### src/rtl/pc_unit.sv
// Program counter with priority next-PC select and an optional return-address stack.
// Define PC_UNIT_RAS_EN to build the RAS; otherwise call/ret are ignored.
module pc_unit #(
    parameter int unsigned WIDTH = 32,
    parameter logic [WIDTH-1:0] RESET_VECTOR = '0,
    parameter logic [WIDTH-1:0] STEP = WIDTH'(1),
    parameter int unsigned RAS_DEPTH = 4
) (
    input  logic             clock,
    input  logic             clear,
    input  logic             stall,
    input  logic             IncPC,
    input  logic             load,
    input  logic             branch,
    input  logic             call,
    input  logic             ret,
    input  logic [WIDTH-1:0] d,
    input  logic [WIDTH-1:0] offset,
    output logic [WIDTH-1:0] q,
    output logic             ras_empty,
    output logic             ras_full,
    output logic             ret_err
);

    logic [WIDTH-1:0] q_n;

`ifdef PC_UNIT_RAS_EN
    localparam int PW = (RAS_DEPTH > 2) ? $clog2(RAS_DEPTH) : 1;
    localparam int CW = $clog2(RAS_DEPTH + 1);
    localparam logic [PW-1:0] LAST = PW'(RAS_DEPTH - 1);
    localparam logic [CW-1:0] FULL = CW'(RAS_DEPTH);

    logic [WIDTH-1:0] stack [RAS_DEPTH];
    logic [PW-1:0]    sp, sp_inc, sp_dec, sp_n;
    logic [CW-1:0]    depth, depth_n;
    logic             do_push, do_pop, do_err, ret_sel;

    assign sp_inc  = (sp == LAST) ? '0 : sp + PW'(1);
    assign sp_dec  = (sp == '0) ? LAST : sp - PW'(1);
    assign ret_sel = !stall && !load && !branch && ret;
    assign do_push = !stall && load && call;
    assign do_pop  = ret_sel && (depth != '0);
    assign do_err  = ret_sel && (depth == '0);

    always_comb begin
        q_n = q;
        if (stall)       q_n = q;
        else if (load)   q_n = d;
        else if (branch) q_n = q + offset;
        else if (ret)    q_n = do_pop ? stack[sp_dec] : q;
        else if (IncPC)  q_n = q + STEP;
    end

    // A push on a full stack wraps over the oldest slot; depth saturates.
    always_comb begin
        sp_n    = sp;
        depth_n = depth;
        if (do_push) begin
            sp_n    = sp_inc;
            depth_n = (depth == FULL) ? FULL : depth + CW'(1);
        end else if (do_pop) begin
            sp_n    = sp_dec;
            depth_n = depth - CW'(1);
        end
    end

    always_ff @(posedge clock) begin
        if (!clear && do_push) stack[sp] <= q + STEP;
    end

    always_ff @(posedge clock or posedge clear) begin
        if (clear) begin
            q         <= RESET_VECTOR;
            sp        <= '0;
            depth     <= '0;
            ras_empty <= 1'b1;
            ras_full  <= 1'b0;
            ret_err   <= 1'b0;
        end else begin
            q         <= q_n;
            sp        <= sp_n;
            depth     <= depth_n;
            ras_empty <= (depth_n == '0);
            ras_full  <= (depth_n == FULL);
            ret_err   <= do_err;
        end
    end
`else
    localparam int unused_depth = RAS_DEPTH;
    logic unused_ras;

    assign unused_ras = call ^ ret;
    assign ras_empty  = 1'b1;
    assign ras_full   = 1'b0;
    assign ret_err    = 1'b0;

    always_comb begin
        q_n = q;
        if (stall)       q_n = q;
        else if (load)   q_n = d;
        else if (branch) q_n = q + offset;
        else if (IncPC)  q_n = q + STEP;
    end

    always_ff @(posedge clock or posedge clear) begin
        if (clear) q <= RESET_VECTOR;
        else       q <= q_n;
    end
`endif

endmodule

### config.mk
export PLATFORM = asap7
export DESIGN_NAME = pc_unit
export DESIGN_NICKNAME = d
export VERILOG_FILES = /design/src/rtl/pc_unit.sv
export SDC_FILE = /design/constraint.sdc
export NUM_CORES = 1
export LEC_CHECK = 0
export ABC_CLOCK_PERIOD_IN_PS = 1125
export BUFFER_PORTS_ARGS = -buffer_cell BUFx2_ASAP7_75t_R
export CORE_ASPECT_RATIO = 2
export CORE_MARGIN = 2
export CORE_UTILIZATION = 43
export CORNER = BC
export CTS_CLUSTER_DIAMETER = 40
export DETAILED_ROUTE_END_ITERATION = 8
export PLACE_DENSITY = 0.64
export RECOVER_POWER = 25
export SYNTH_ARGS = -nofsm -noshare
export SYNTH_HDL_FRONTEND = slang
export SYNTH_SLANG_ARGS = --single-unit
export TNS_END_PERCENT = 10
### constraint.sdc
# times in ps, capacitances in fF
create_clock -name clock -period 1125 [get_ports clock]
set_input_delay 56.25 -clock clock [delete_from_list [all_inputs] [get_ports clock]]
set_output_delay 56.25 -clock clock [all_outputs]
set_load 3 [all_outputs]
### asap7_excerpts/config.mk
# From asap7/config.mk (excerpt)
# A value set with ?= is a default, which the design's own settings replace.
export DONT_USE_CELLS          = *x1p*_ASAP7* *xp*_ASAP7*
export DONT_USE_CELLS          += SDF* ICG*
export PLACE_DENSITY ?= 0.60
export MIN_ROUTING_LAYER       ?= M2
export MIN_CLK_ROUTING_LAYER   ?= M4
export MAX_ROUTING_LAYER       ?= M7
### asap7_excerpts/tech.lef
# From asap7/lef/asap7_tech_1x_201209.lef (excerpt)
LAYER M1
  TYPE ROUTING ;
  DIRECTION VERTICAL ;
  PITCH 0.036 ;
  WIDTH 0.018 ;
END M1
LAYER M2
  TYPE ROUTING ;
  DIRECTION HORIZONTAL ;
  WIDTH 0.018 ;
  PITCH 0.045 0.036 ;
END M2
LAYER M3
  TYPE ROUTING ;
  DIRECTION VERTICAL ;
  PITCH 0.036 ;
  WIDTH 0.018 ;
END M3
LAYER M4
  TYPE ROUTING ;
  DIRECTION HORIZONTAL ;
  PITCH 0.048 ;
  WIDTH 0.024 ;
END M4
LAYER M5
  TYPE ROUTING ;
  DIRECTION VERTICAL ;
  PITCH 0.048 ;
  WIDTH 0.024 ;
END M5
LAYER M6
  TYPE ROUTING ;
  DIRECTION HORIZONTAL ;
  PITCH 0.064 ;
  WIDTH 0.032 ;
END M6
LAYER M7
  TYPE ROUTING ;
  DIRECTION VERTICAL ;
  PITCH 0.064 ;
  WIDTH 0.032 ;
  TYPE ROUTING ;
  DIRECTION VERTICAL ;
END M7
# From asap7/lef/asap7sc7p5t_28_R_1x_220121a.lef (excerpt)
SITE asap7sc7p5t
  CLASS CORE ;
  SIZE 0.054 BY 0.270 ;
END asap7sc7p5t
### asap7_excerpts/setRC.tcl
# From asap7/setRC.tcl (excerpt)
# Resistance in kohm and capacitance in fF, per um of wire. Final timing uses extracted values instead.
set_layer_rc -layer M2 -resistance 4.62311E-02 -capacitance 1.84542E-01
set_layer_rc -layer M3 -resistance 3.63251E-02 -capacitance 1.53955E-01
set_layer_rc -layer M4 -resistance 2.03083E-02 -capacitance 1.89434E-01
set_layer_rc -layer M5 -resistance 1.93005E-02 -capacitance 1.71593E-01
set_layer_rc -layer M6 -resistance 1.18619E-02 -capacitance 1.76146E-01
set_layer_rc -layer M7 -resistance 1.25311E-02 -capacitance 1.47030E-01
set_wire_rc -signal -resistance 3.23151E-02 -capacitance 1.73323E-01
set_wire_rc -clock -resistance 5.13971E-02 -capacitance 1.44549E-01
### asap7_excerpts/cells.lib
/* An excerpt, not the whole library; the values are those that the flow read. Cells: for some kinds
   of gate, the type with the most instances after synthesis. It also covers part of the worst setup
   path after layout. Some of that path's arcs have their delay table, in full. Of an arc's
   conditions, only those that set its delay on the path are kept. Further tables are examples, with
   their first few index points only. Units and nominal conditions, the same in each file, are given
   once. Everything else is left out. */
/* asap7/lib/NLDM/asap7sc7p5t_AO_RVT_FF_nldm_211120.lib.gz */
library (asap7sc7p5t_AO_RVT_FF_nldm_211120) {
  delay_model : table_lookup;
  capacitive_load_unit (1,ff);
  leakage_power_unit : "1pW";
  time_unit : "1ps";
  voltage_unit : "1V";
  nom_temperature : 0;
  nom_voltage : 0.77;
  operating_conditions (PVT_0P77V_0C) {
    process : 1;
    temperature : 0;
    voltage : 0.77;
  }
  lu_table_template (delay_template_7x7_x1) {
    variable_1 : input_net_transition;
    variable_2 : total_output_net_capacitance;
  }
  cell (AO21x1_ASAP7_75t_R) {
    area : 0.08748;
    leakage_power () {
      value : 82.0151;
    }
    pin (Y) {
      direction : output;
      function : "(A1 * A2) + (B)";
    }
    pin (A1) {
      direction : input;
      capacitance : 0.620008;
    }
    pin (A2) {
      direction : input;
      capacitance : 0.634173;
    }
    pin (B) {
      direction : input;
      capacitance : 0.634463;
    }
  }
  cell (AO32x1_ASAP7_75t_R) {
    area : 0.11664;
    pin (Y) {
      direction : output;
      function : "(A1 * A2 * A3) + (B1 * B2)";
      timing () {
        related_pin : "A3";
        timing_sense : positive_unate;
        timing_type : combinational;
        when : "(A1 * A2 * B1 * !B2)";
        cell_fall (delay_template_7x7_x1) {
          index_1 ("5, 10, 20, 40, 80, 160, 320");
          index_2 ("0.72, 1.44, 2.88, 5.76, 11.52, 23.04, 46.08");
          values ( \
            "21.8081, 24.2785, 28.3827, 35.6179, 49.2174, 75.9491, 129.232", \
            "22.9858, 25.4616, 29.5861, 36.8245, 50.4345, 77.1681, 130.447", \
            "25.3954, 27.8719, 31.988, 39.2396, 52.8307, 79.5636, 132.841", \
            "29.5732, 32.0633, 36.2529, 43.5279, 57.1283, 83.8606, 137.139", \
            "36.1742, 38.8419, 43.1367, 50.5212, 64.1755, 90.9716, 144.233", \
            "46.1732, 49.0263, 53.5433, 61.1223, 74.923, 101.74, 155.126", \
            "62.4697, 65.6194, 70.5997, 78.5786, 92.414, 119.303, 172.698" \
          );
        }
      }
    }
    pin (A1) {
      direction : input;
      capacitance : 0.555933;
    }
    pin (A2) {
      direction : input;
      capacitance : 0.469737;
    }
    pin (A3) {
      direction : input;
      capacitance : 0.517448;
    }
    pin (B1) {
      direction : input;
      capacitance : 0.485909;
    }
    pin (B2) {
      direction : input;
      capacitance : 0.443089;
    }
  }
}
/* asap7/lib/NLDM/asap7sc7p5t_INVBUF_RVT_FF_nldm_220122.lib.gz */
library (asap7sc7p5t_INVBUF_RVT_FF_nldm_211120) {
  lu_table_template (delay_template_7x7_x1) {
    variable_1 : input_net_transition;
    variable_2 : total_output_net_capacitance;
  }
  cell (BUFx2_ASAP7_75t_R) {
    area : 0.0729;
    pin (Y) {
      direction : output;
      function : "A";
      timing () {
        related_pin : "A";
        timing_sense : positive_unate;
        timing_type : combinational;
        cell_fall (delay_template_7x7_x1) {
          index_1 ("5, 10, 20, 40, 80, 160, 320");
          index_2 ("1.44, 2.88, 5.76, 11.52, 23.04, 46.08, 92.16");
          values ( \
            "13.3951, 15.6055, 19.421, 26.363, 39.8217, 66.6058, 120.096", \
            "15.033, 17.2451, 21.0313, 27.9712, 41.4448, 68.2199, 121.71", \
            "18.1586, 20.3794, 24.1683, 31.066, 44.5322, 71.325, 124.821", \
            "22.9131, 25.2633, 29.1814, 36.1697, 49.6531, 76.4239, 129.922", \
            "29.5341, 32.0679, 36.0939, 43.2757, 56.7233, 83.4518, 136.725", \
            "38.7051, 41.5085, 45.8997, 53.2235, 66.7106, 93.3994, 146.873", \
            "51.8613, 55.0698, 59.9474, 67.7138, 81.4166, 108.192, 161.789" \
          );
        }
      }
    }
    pin (A) {
      direction : input;
      capacitance : 0.577042;
    }
  }
  cell (INVx1_ASAP7_75t_R) {
    area : 0.04374;
    leakage_power () {
      value : 32.6162;
    }
    pin (Y) {
      direction : output;
      function : "!A";
    }
    pin (A) {
      direction : input;
      capacitance : 0.683716;
    }
  }
}
/* asap7/lib/NLDM/asap7sc7p5t_OA_RVT_FF_nldm_211120.lib.gz */
library (asap7sc7p5t_OA_RVT_FF_nldm_211120) {
  lu_table_template (delay_template_7x7_x1) {
    variable_1 : input_net_transition;
    variable_2 : total_output_net_capacitance;
  }
  cell (OA211x2_ASAP7_75t_R) {
    area : 0.11664;
    pin (Y) {
      direction : output;
      function : "(A1 * B * C) + (A2 * B * C)";
      timing () {
        related_pin : "A2";
        timing_sense : positive_unate;
        timing_type : combinational;
        cell_fall (delay_template_7x7_x1) {
          index_1 ("5, 10, 20, 40, 80, 160, 320");
          index_2 ("1.44, 2.88, 5.76, 11.52, 23.04, 46.08, 92.16");
          values ( \
            "22.2619, 25.0591, 29.6048, 37.3094, 51.3001, 78.3218, 131.979", \
            "23.5575, 26.3436, 30.8953, 38.6125, 52.609, 79.6357, 133.335", \
            "26.6167, 29.4031, 33.9049, 41.622, 55.6125, 82.6471, 136.315", \
            "32.2548, 35.0184, 39.5436, 47.3294, 61.2242, 88.2751, 141.917", \
            "40.6716, 43.6046, 48.3554, 56.2732, 70.4795, 97.5142, 151.143", \
            "52.8442, 56.0481, 61.1071, 69.2472, 83.2346, 110.642, 164.012", \
            "70.808, 74.3536, 79.8881, 88.4913, 102.952, 129.892, 183.625" \
          );
        }
      }
    }
    pin (A1) {
      direction : input;
      capacitance : 0.541166;
    }
    pin (A2) {
      direction : input;
      capacitance : 0.570419;
    }
    pin (B) {
      direction : input;
      capacitance : 0.437017;
    }
    pin (C) {
      direction : input;
      capacitance : 0.447261;
    }
  }
  cell (OA21x2_ASAP7_75t_R) {
    area : 0.10206;
    leakage_power () {
      value : 118.393;
    }
    pin (Y) {
      direction : output;
      function : "(A1 * B) + (A2 * B)";
    }
    pin (A1) {
      direction : input;
      capacitance : 0.618357;
    }
    pin (A2) {
      direction : input;
      capacitance : 0.64849;
    }
    pin (B) {
      direction : input;
      capacitance : 0.636321;
    }
  }
}
/* asap7/lib/NLDM/asap7sc7p5t_SIMPLE_RVT_FF_nldm_211120.lib.gz */
library (asap7sc7p5t_SIMPLE_RVT_FF_nldm_250407) {
  power_lut_template (power_template_7x7) {
    variable_1 : input_transition_time;
    variable_2 : total_output_net_capacitance;
  }
  cell (AND2x2_ASAP7_75t_R) {
    area : 0.08748;
    cell_leakage_power : 91.3895;
    leakage_power () {
      value : 91.3895;
    }
    pin (Y) {
      direction : output;
      function : "(A * B)";
      internal_power () {
        related_pin : "B";
        rise_power (power_template_7x7) {
          index_1 ("5, 10");
          index_2 ("1.44, 2.88");
          values ( \
            "0.577474, 0.596758", \
            "0.568742, 0.585598" \
          );
        }
      }
    }
    pin (A) {
      direction : input;
      capacitance : 0.565527;
    }
    pin (B) {
      direction : input;
      capacitance : 0.577011;
    }
  }
  cell (XNOR2x2_ASAP7_75t_R) {
    area : 0.16038;
    cell_leakage_power : 154.365;
    leakage_power () {
      value : 154.365;
    }
    pin (Y) {
      direction : output;
      function : "(A * B) + (!A * !B)";
      internal_power () {
        related_pin : "B";
        rise_power (power_template_7x7) {
          index_1 ("5, 10, 20");
          index_2 ("1.44, 2.88, 5.76");
          values ( \
            "1.28126, 1.30148, 1.31864", \
            "1.26902, 1.28803, 1.30624", \
            "1.2616, 1.28099, 1.29937" \
          );
        }
      }
    }
    pin (A) {
      direction : input;
      capacitance : 1.08224;
    }
    pin (B) {
      direction : input;
      capacitance : 1.01434;
    }
  }
}
# == After elaboration in Yosys (flattened, before gate mapping) ==
# Index checks and enable logic that the tools add are counted.
# totals
ff_bits,32
inputBits,72
out_inout_bits,35
wordCells,9
# classes
addsub,2
n_mux,3
bitwise_logic,1
reduce_logical,2
# op_table
operator,n
$mux W32,3
$add A32 B1 Y32 const B,1
$add A32 B32 Y32,1
$reduce_bool A3 Y1,1
$reduce_and A2 Y1,1
$not A1 Y1,1

# == Depth between registers and ports, before layout ==
# depth
ltp_word,4
mapped_depth,15
ltp_nobuf,12

# == Worst setup path after synthesis ==
# Ideal clock, no wire load.
# synth_timing
path_type,input-to-reg
from,input port branch
to,register q[30]
setup_time_ps,15.6
arrival_ps,390.3
required_ps,1109.4
path_slack_ps,719.1
stages,15
path_buffers,4
cell_sequence,BUFx3 BUFx2 BUFx2 BUFx2 AO21x1 FAx1 AND2x2 MAJx2 AO22x2 AO32x1 AO21x2 AO31x2 OA211x2 OR4x1 AOI22x1
# synth_via
elab_chain_cells,2
word_cells_on_any_way,4
classes_between,mux: 2; reduce/logical: 2
# synth_lines
element,line,text
"start, declared",14,"input logic branch,"
$reduce_bool A3 Y1 (no line) / $mux W32 (equally long branches),-,
$reduce_and A2 Y1 (no line) / $mux W32 (equally long branches),-,
"end signal, assigned",107,else q <= q_n;
"end, declared",19,"output logic [WIDTH-1:0] q,"
# Parallel ways exist; a longest one is shown, timed or not.
# A chain may end at the register's enable or synchronous reset.

# == Worst setup path after layout ==
# Ends and elaborated chain as after synthesis.

# == The excerpt's cells in the synthesized netlist ==
# synth_cell_usage
cell_type,n,total_area_um2
AND2x2,84,7.348
XNOR2x2,52,8.340
AO21x1,40,3.499
INVx1,40,1.750
OA21x2,33,3.368
BUFx2,33,2.406
OA211x2,26,3.033
AO32x1,23,2.683
other types (38),275,39.381
all cells,606,71.806

# == Cell delays on the worst setup path of the routed design ==
# Loads are pin plus wire capacitance. Wire resistance can move a delay away from a plain table lookup.
# layout_path_start
path_type,input-to-reg
port_arrival_ps,56.2
# layout_arcs
cell_type,pins,edges,input_wire_delay_ps,input_transition_ps,output_load_fF,cell_delay_ps
BUFx2,A->Y,fall->fall,0.1,0.2,33.47,34.6
NAND2x1,A->Y,fall->rise,25.5,123.1,3.42,43.0
FAx1,B->CON,rise->fall,0.2,48.6,3.50,35.9
AND2x2,B->Y,fall->fall,0.2,47.3,1.19,24.4
MAJx2,C->Y,fall->fall,0.1,7.9,0.84,19.2
AO22x2,B1->Y,fall->fall,0.1,7.4,1.88,20.2
AO32x1,A3->Y,fall->fall,0.3,12.5,3.35,31.2
AO21x2,A1->Y,fall->fall,0.3,23.4,6.99,30.4
AO31x2,A2->Y,fall->fall,1.0,23.2,7.55,24.9
OA211x2,A2->Y,fall->fall,2.1,24.4,0.81,26.6
OR4x1,D->Y,fall->fall,0.1,9.7,1.80,30.2
AOI22x1,A2->Y,fall->rise,0.3,17.5,0.66,11.5
# layout_capture
arrival_ps,418.5
required_ps,1153.6
path_slack_ps,735.2

==> results.cfg <==
[status]
status = complete, no violations

[layout]
regMostFlops = q
utilization_pct = 50.1
final_nets = 780
area_delta_synth_final_pct = 14.6
largest_reg_flops = 32
instances_no_fill = 842
reg.largest.list = q: 32 flops
finalInstanceArea_sq_um = 82.3
fill_cells = 938
n_antenna_cell = 0
drive_above_1_share_pct = 48.9

[cts]
postCtsHoldBufs = 0
htree_num_levels = 2
cts_tree = built
cts_resized = 0
postCtsSetupBuffers = 0
clockBufferDepth = 2
cts.sinks = 32
cts.clk_slew.worst_paths_ps = 18
numCtsBuffers = 5
clk_latency_ps = 44
cts_root_buf = BUFx4

[synth]
synth_area_leaders = DFFASRHQNx1 17%, XNOR2x2 12%, AND2x2 10%
yosys-top-cells-count = 84 x AND2x2, 52 x XNOR2x2, 40 x AO21x1, 40 x INVx1
synth_seq_cells = 32
synth.yosys.seq_area_share_pct = 16.9
syn_area_sq_um = 71.8
yosysMostFrequentCell = AND2x2
yosysTopAreaCell = DFFASRHQNx1
yosys.cell_types.count = 46
async_reset_ff_share_pct = 100
yosysWarnings = 1
synth_flop_cell = DFFASRHQNx1
netlist.area_leader.share_pct = 16.9
syn_inst = 606
avgSynthCellArea_sq_um = 0.118

[die]
row_count = 67
die_x_microns = 13.1
fp.dieH_microns = 22.3
dieArea_sq_um = 293
initial_core_util_pct = 43.8
core-area_sq_um = 164
ioPinCount = 107

[critical_path]
cp-end-kind = flop
cp.arrival_ps = 418
worst-path-stages = 12
cp-start-kind = primary input
reg2reg_slack_ps = 797
crit_type = primary input to flop
path_delay_family = compound AO/OA/AOI/OAI gates
crit_chain = BUFx2 -> NAND2x1 -> FAx1 -> AND2x2 -> MAJx2 -> AO22x2 -> AO32x1 -> AO21x2 -> AO31x2 -> OA211x2 -> OR4x1 -> AOI22x1
reg2reg_depth = 11
r2r-end = q[30]
crit_start = branch
worstPathRequired_ps = 1154
timing.critical_path.to = q[30]
cp_num_buf_inv = 1
worst_path_largest_cell_delay_ps = 43
crit_fanout = 35
r2r-start = q[0]
slowest_stage = NAND2x1

[timing]
hold_violations = 0
final.setup_skew_ps = 2.15
finalMaxSlewViolations = 0
worst_slew_pin_slew_ps = 230
fmax_ghz = 2.57
slew_headroom_pct = 28.3
setup_violations = 0
rsz0062_at_grt = no
timing.final.crit_share_pct = 34.6
fin_setup_tns_ps = 0
fin_crit_ps = 390

[routing]
wl_per_cell_microns = 2.48
ant_nets = 0
routed-via-count = 6287
routed_wl_mm = 2.08
viasPerCell = 7.47
drtPass1Iterations = 4
drt_first_iter_violations = 180
drcViolationCount = 0

[placement]
place_congestion = 0.586
dp.cells = 834
port_buffers = 101
placed_cell_area_sq_um = 81.4
dp_hpwl_mm = 1.62

[global_route]
grt_max_degree = 55
grt_overflow = 0
track_usage_pct = 8.28
grt_pass1_vias = 5883
grt_pass1_wl_mm = 3.11

[pwr]
p_per_area_nw_per_um2 = 4020
p_leak_nw = 50.2
power_mw = 0.331
ir_drop_mv = 0.835

[worst_hold_path]
hold_class = primary input to flop

[run]
drv_cap = 0
==> worst min path at each step <==
| stage | startpoint | to | slack [ps] | cells past startpoint |
|---|---|---|---|---|
| after detailed placement | q[4] | q[4] | 46 | 1 |
| final | d[13] | q[13] | 23 | 3 |
| after floorplan | q[4] | q[4] | 43 | 1 |
| after global placement | q[30] | q[30] | 46 | 1 |
| after global routing | d[13] | q[13] | 23 | 3 |
| after CTS | d[13] | q[13] | 23 | 3 |
==> final cells by class <==
class	instances	area [sq um]	area share [%]
Clock inverter	1	0.0729	0.0886
Tap cell	134	3.91	4.75
Tie cell	35	1.53	1.86
Timing Repair Buffer	102	7.45	9.05
Sequential cell	32	12.1	14.7
Inverter	44	1.98	2.41
Multi-Input combinational cell	487	54.4	66.1
Clock buffer	7	0.860	1.05
==> kinds of logic after synthesis <==
| logic type | after synthesis | synth area share [%] |
|---|---|---|
| AND/OR/NAND/NOR | 214 | 27.2 |
| AO/OA/AOI/OAI | 208 | 34.3 |
| buffers and inverters | 85 | 7.29 |
| XOR/XNOR | 54 | 12.1 |
| flip-flops | 32 | 16.9 |
| adder cells (fa/ha/maj) | 11 | 2.11 |
| other | 2 | 0.122 |
==> tightest hold or removal path, delay by kind of cell <==
family,cells,cell delay [ps]
compound gates,2,12
buf+inv,1,11
==> metrics by stage <==
step                      hold slack (ps)  setup WS, ps
after floorplan                      42.8           719
after global placement               45.7           704
after detailed placement             45.8           700
after CTS                            22.5           745
after global routing                 23.1           731
final                                23.1           735
==> metal layers <==
layer,GRT usage (%),wire (microns)
M5,3.45,114
M6,0,0
M3,20.1,1190
M2,13.9,637
M7,0,0
M4,1.94,137
==> cell usage in the layout, fill, tap and decap left out, types with 29 or more instances in the layout <==
cell type    Yosys  layout
OA21x2          33      33
AND2x2          84      84
AND3x1          32      32
TIEHIx1          1      33
DFFASRHQNx1     32      32
XNOR2x2         52      52
NAND2x1         29      29
INVx1           40      40
BUFx2           33     101
AO21x1          40      40
==> power breakdown <==
| part | leakage [nW] | switching (mW) | total (mW) | internal (mW) |
|---|---|---|---|---|
| combinational | 45.6 | 0.110 | 0.226 | 0.116 |
| sequential | 3.85 | 0.0147 | 0.0682 | 0.0535 |
| clock | 0.734 | 0.0180 | 0.0371 | 0.0191 |
Note: power is estimated with default switching activity, not from simulation.
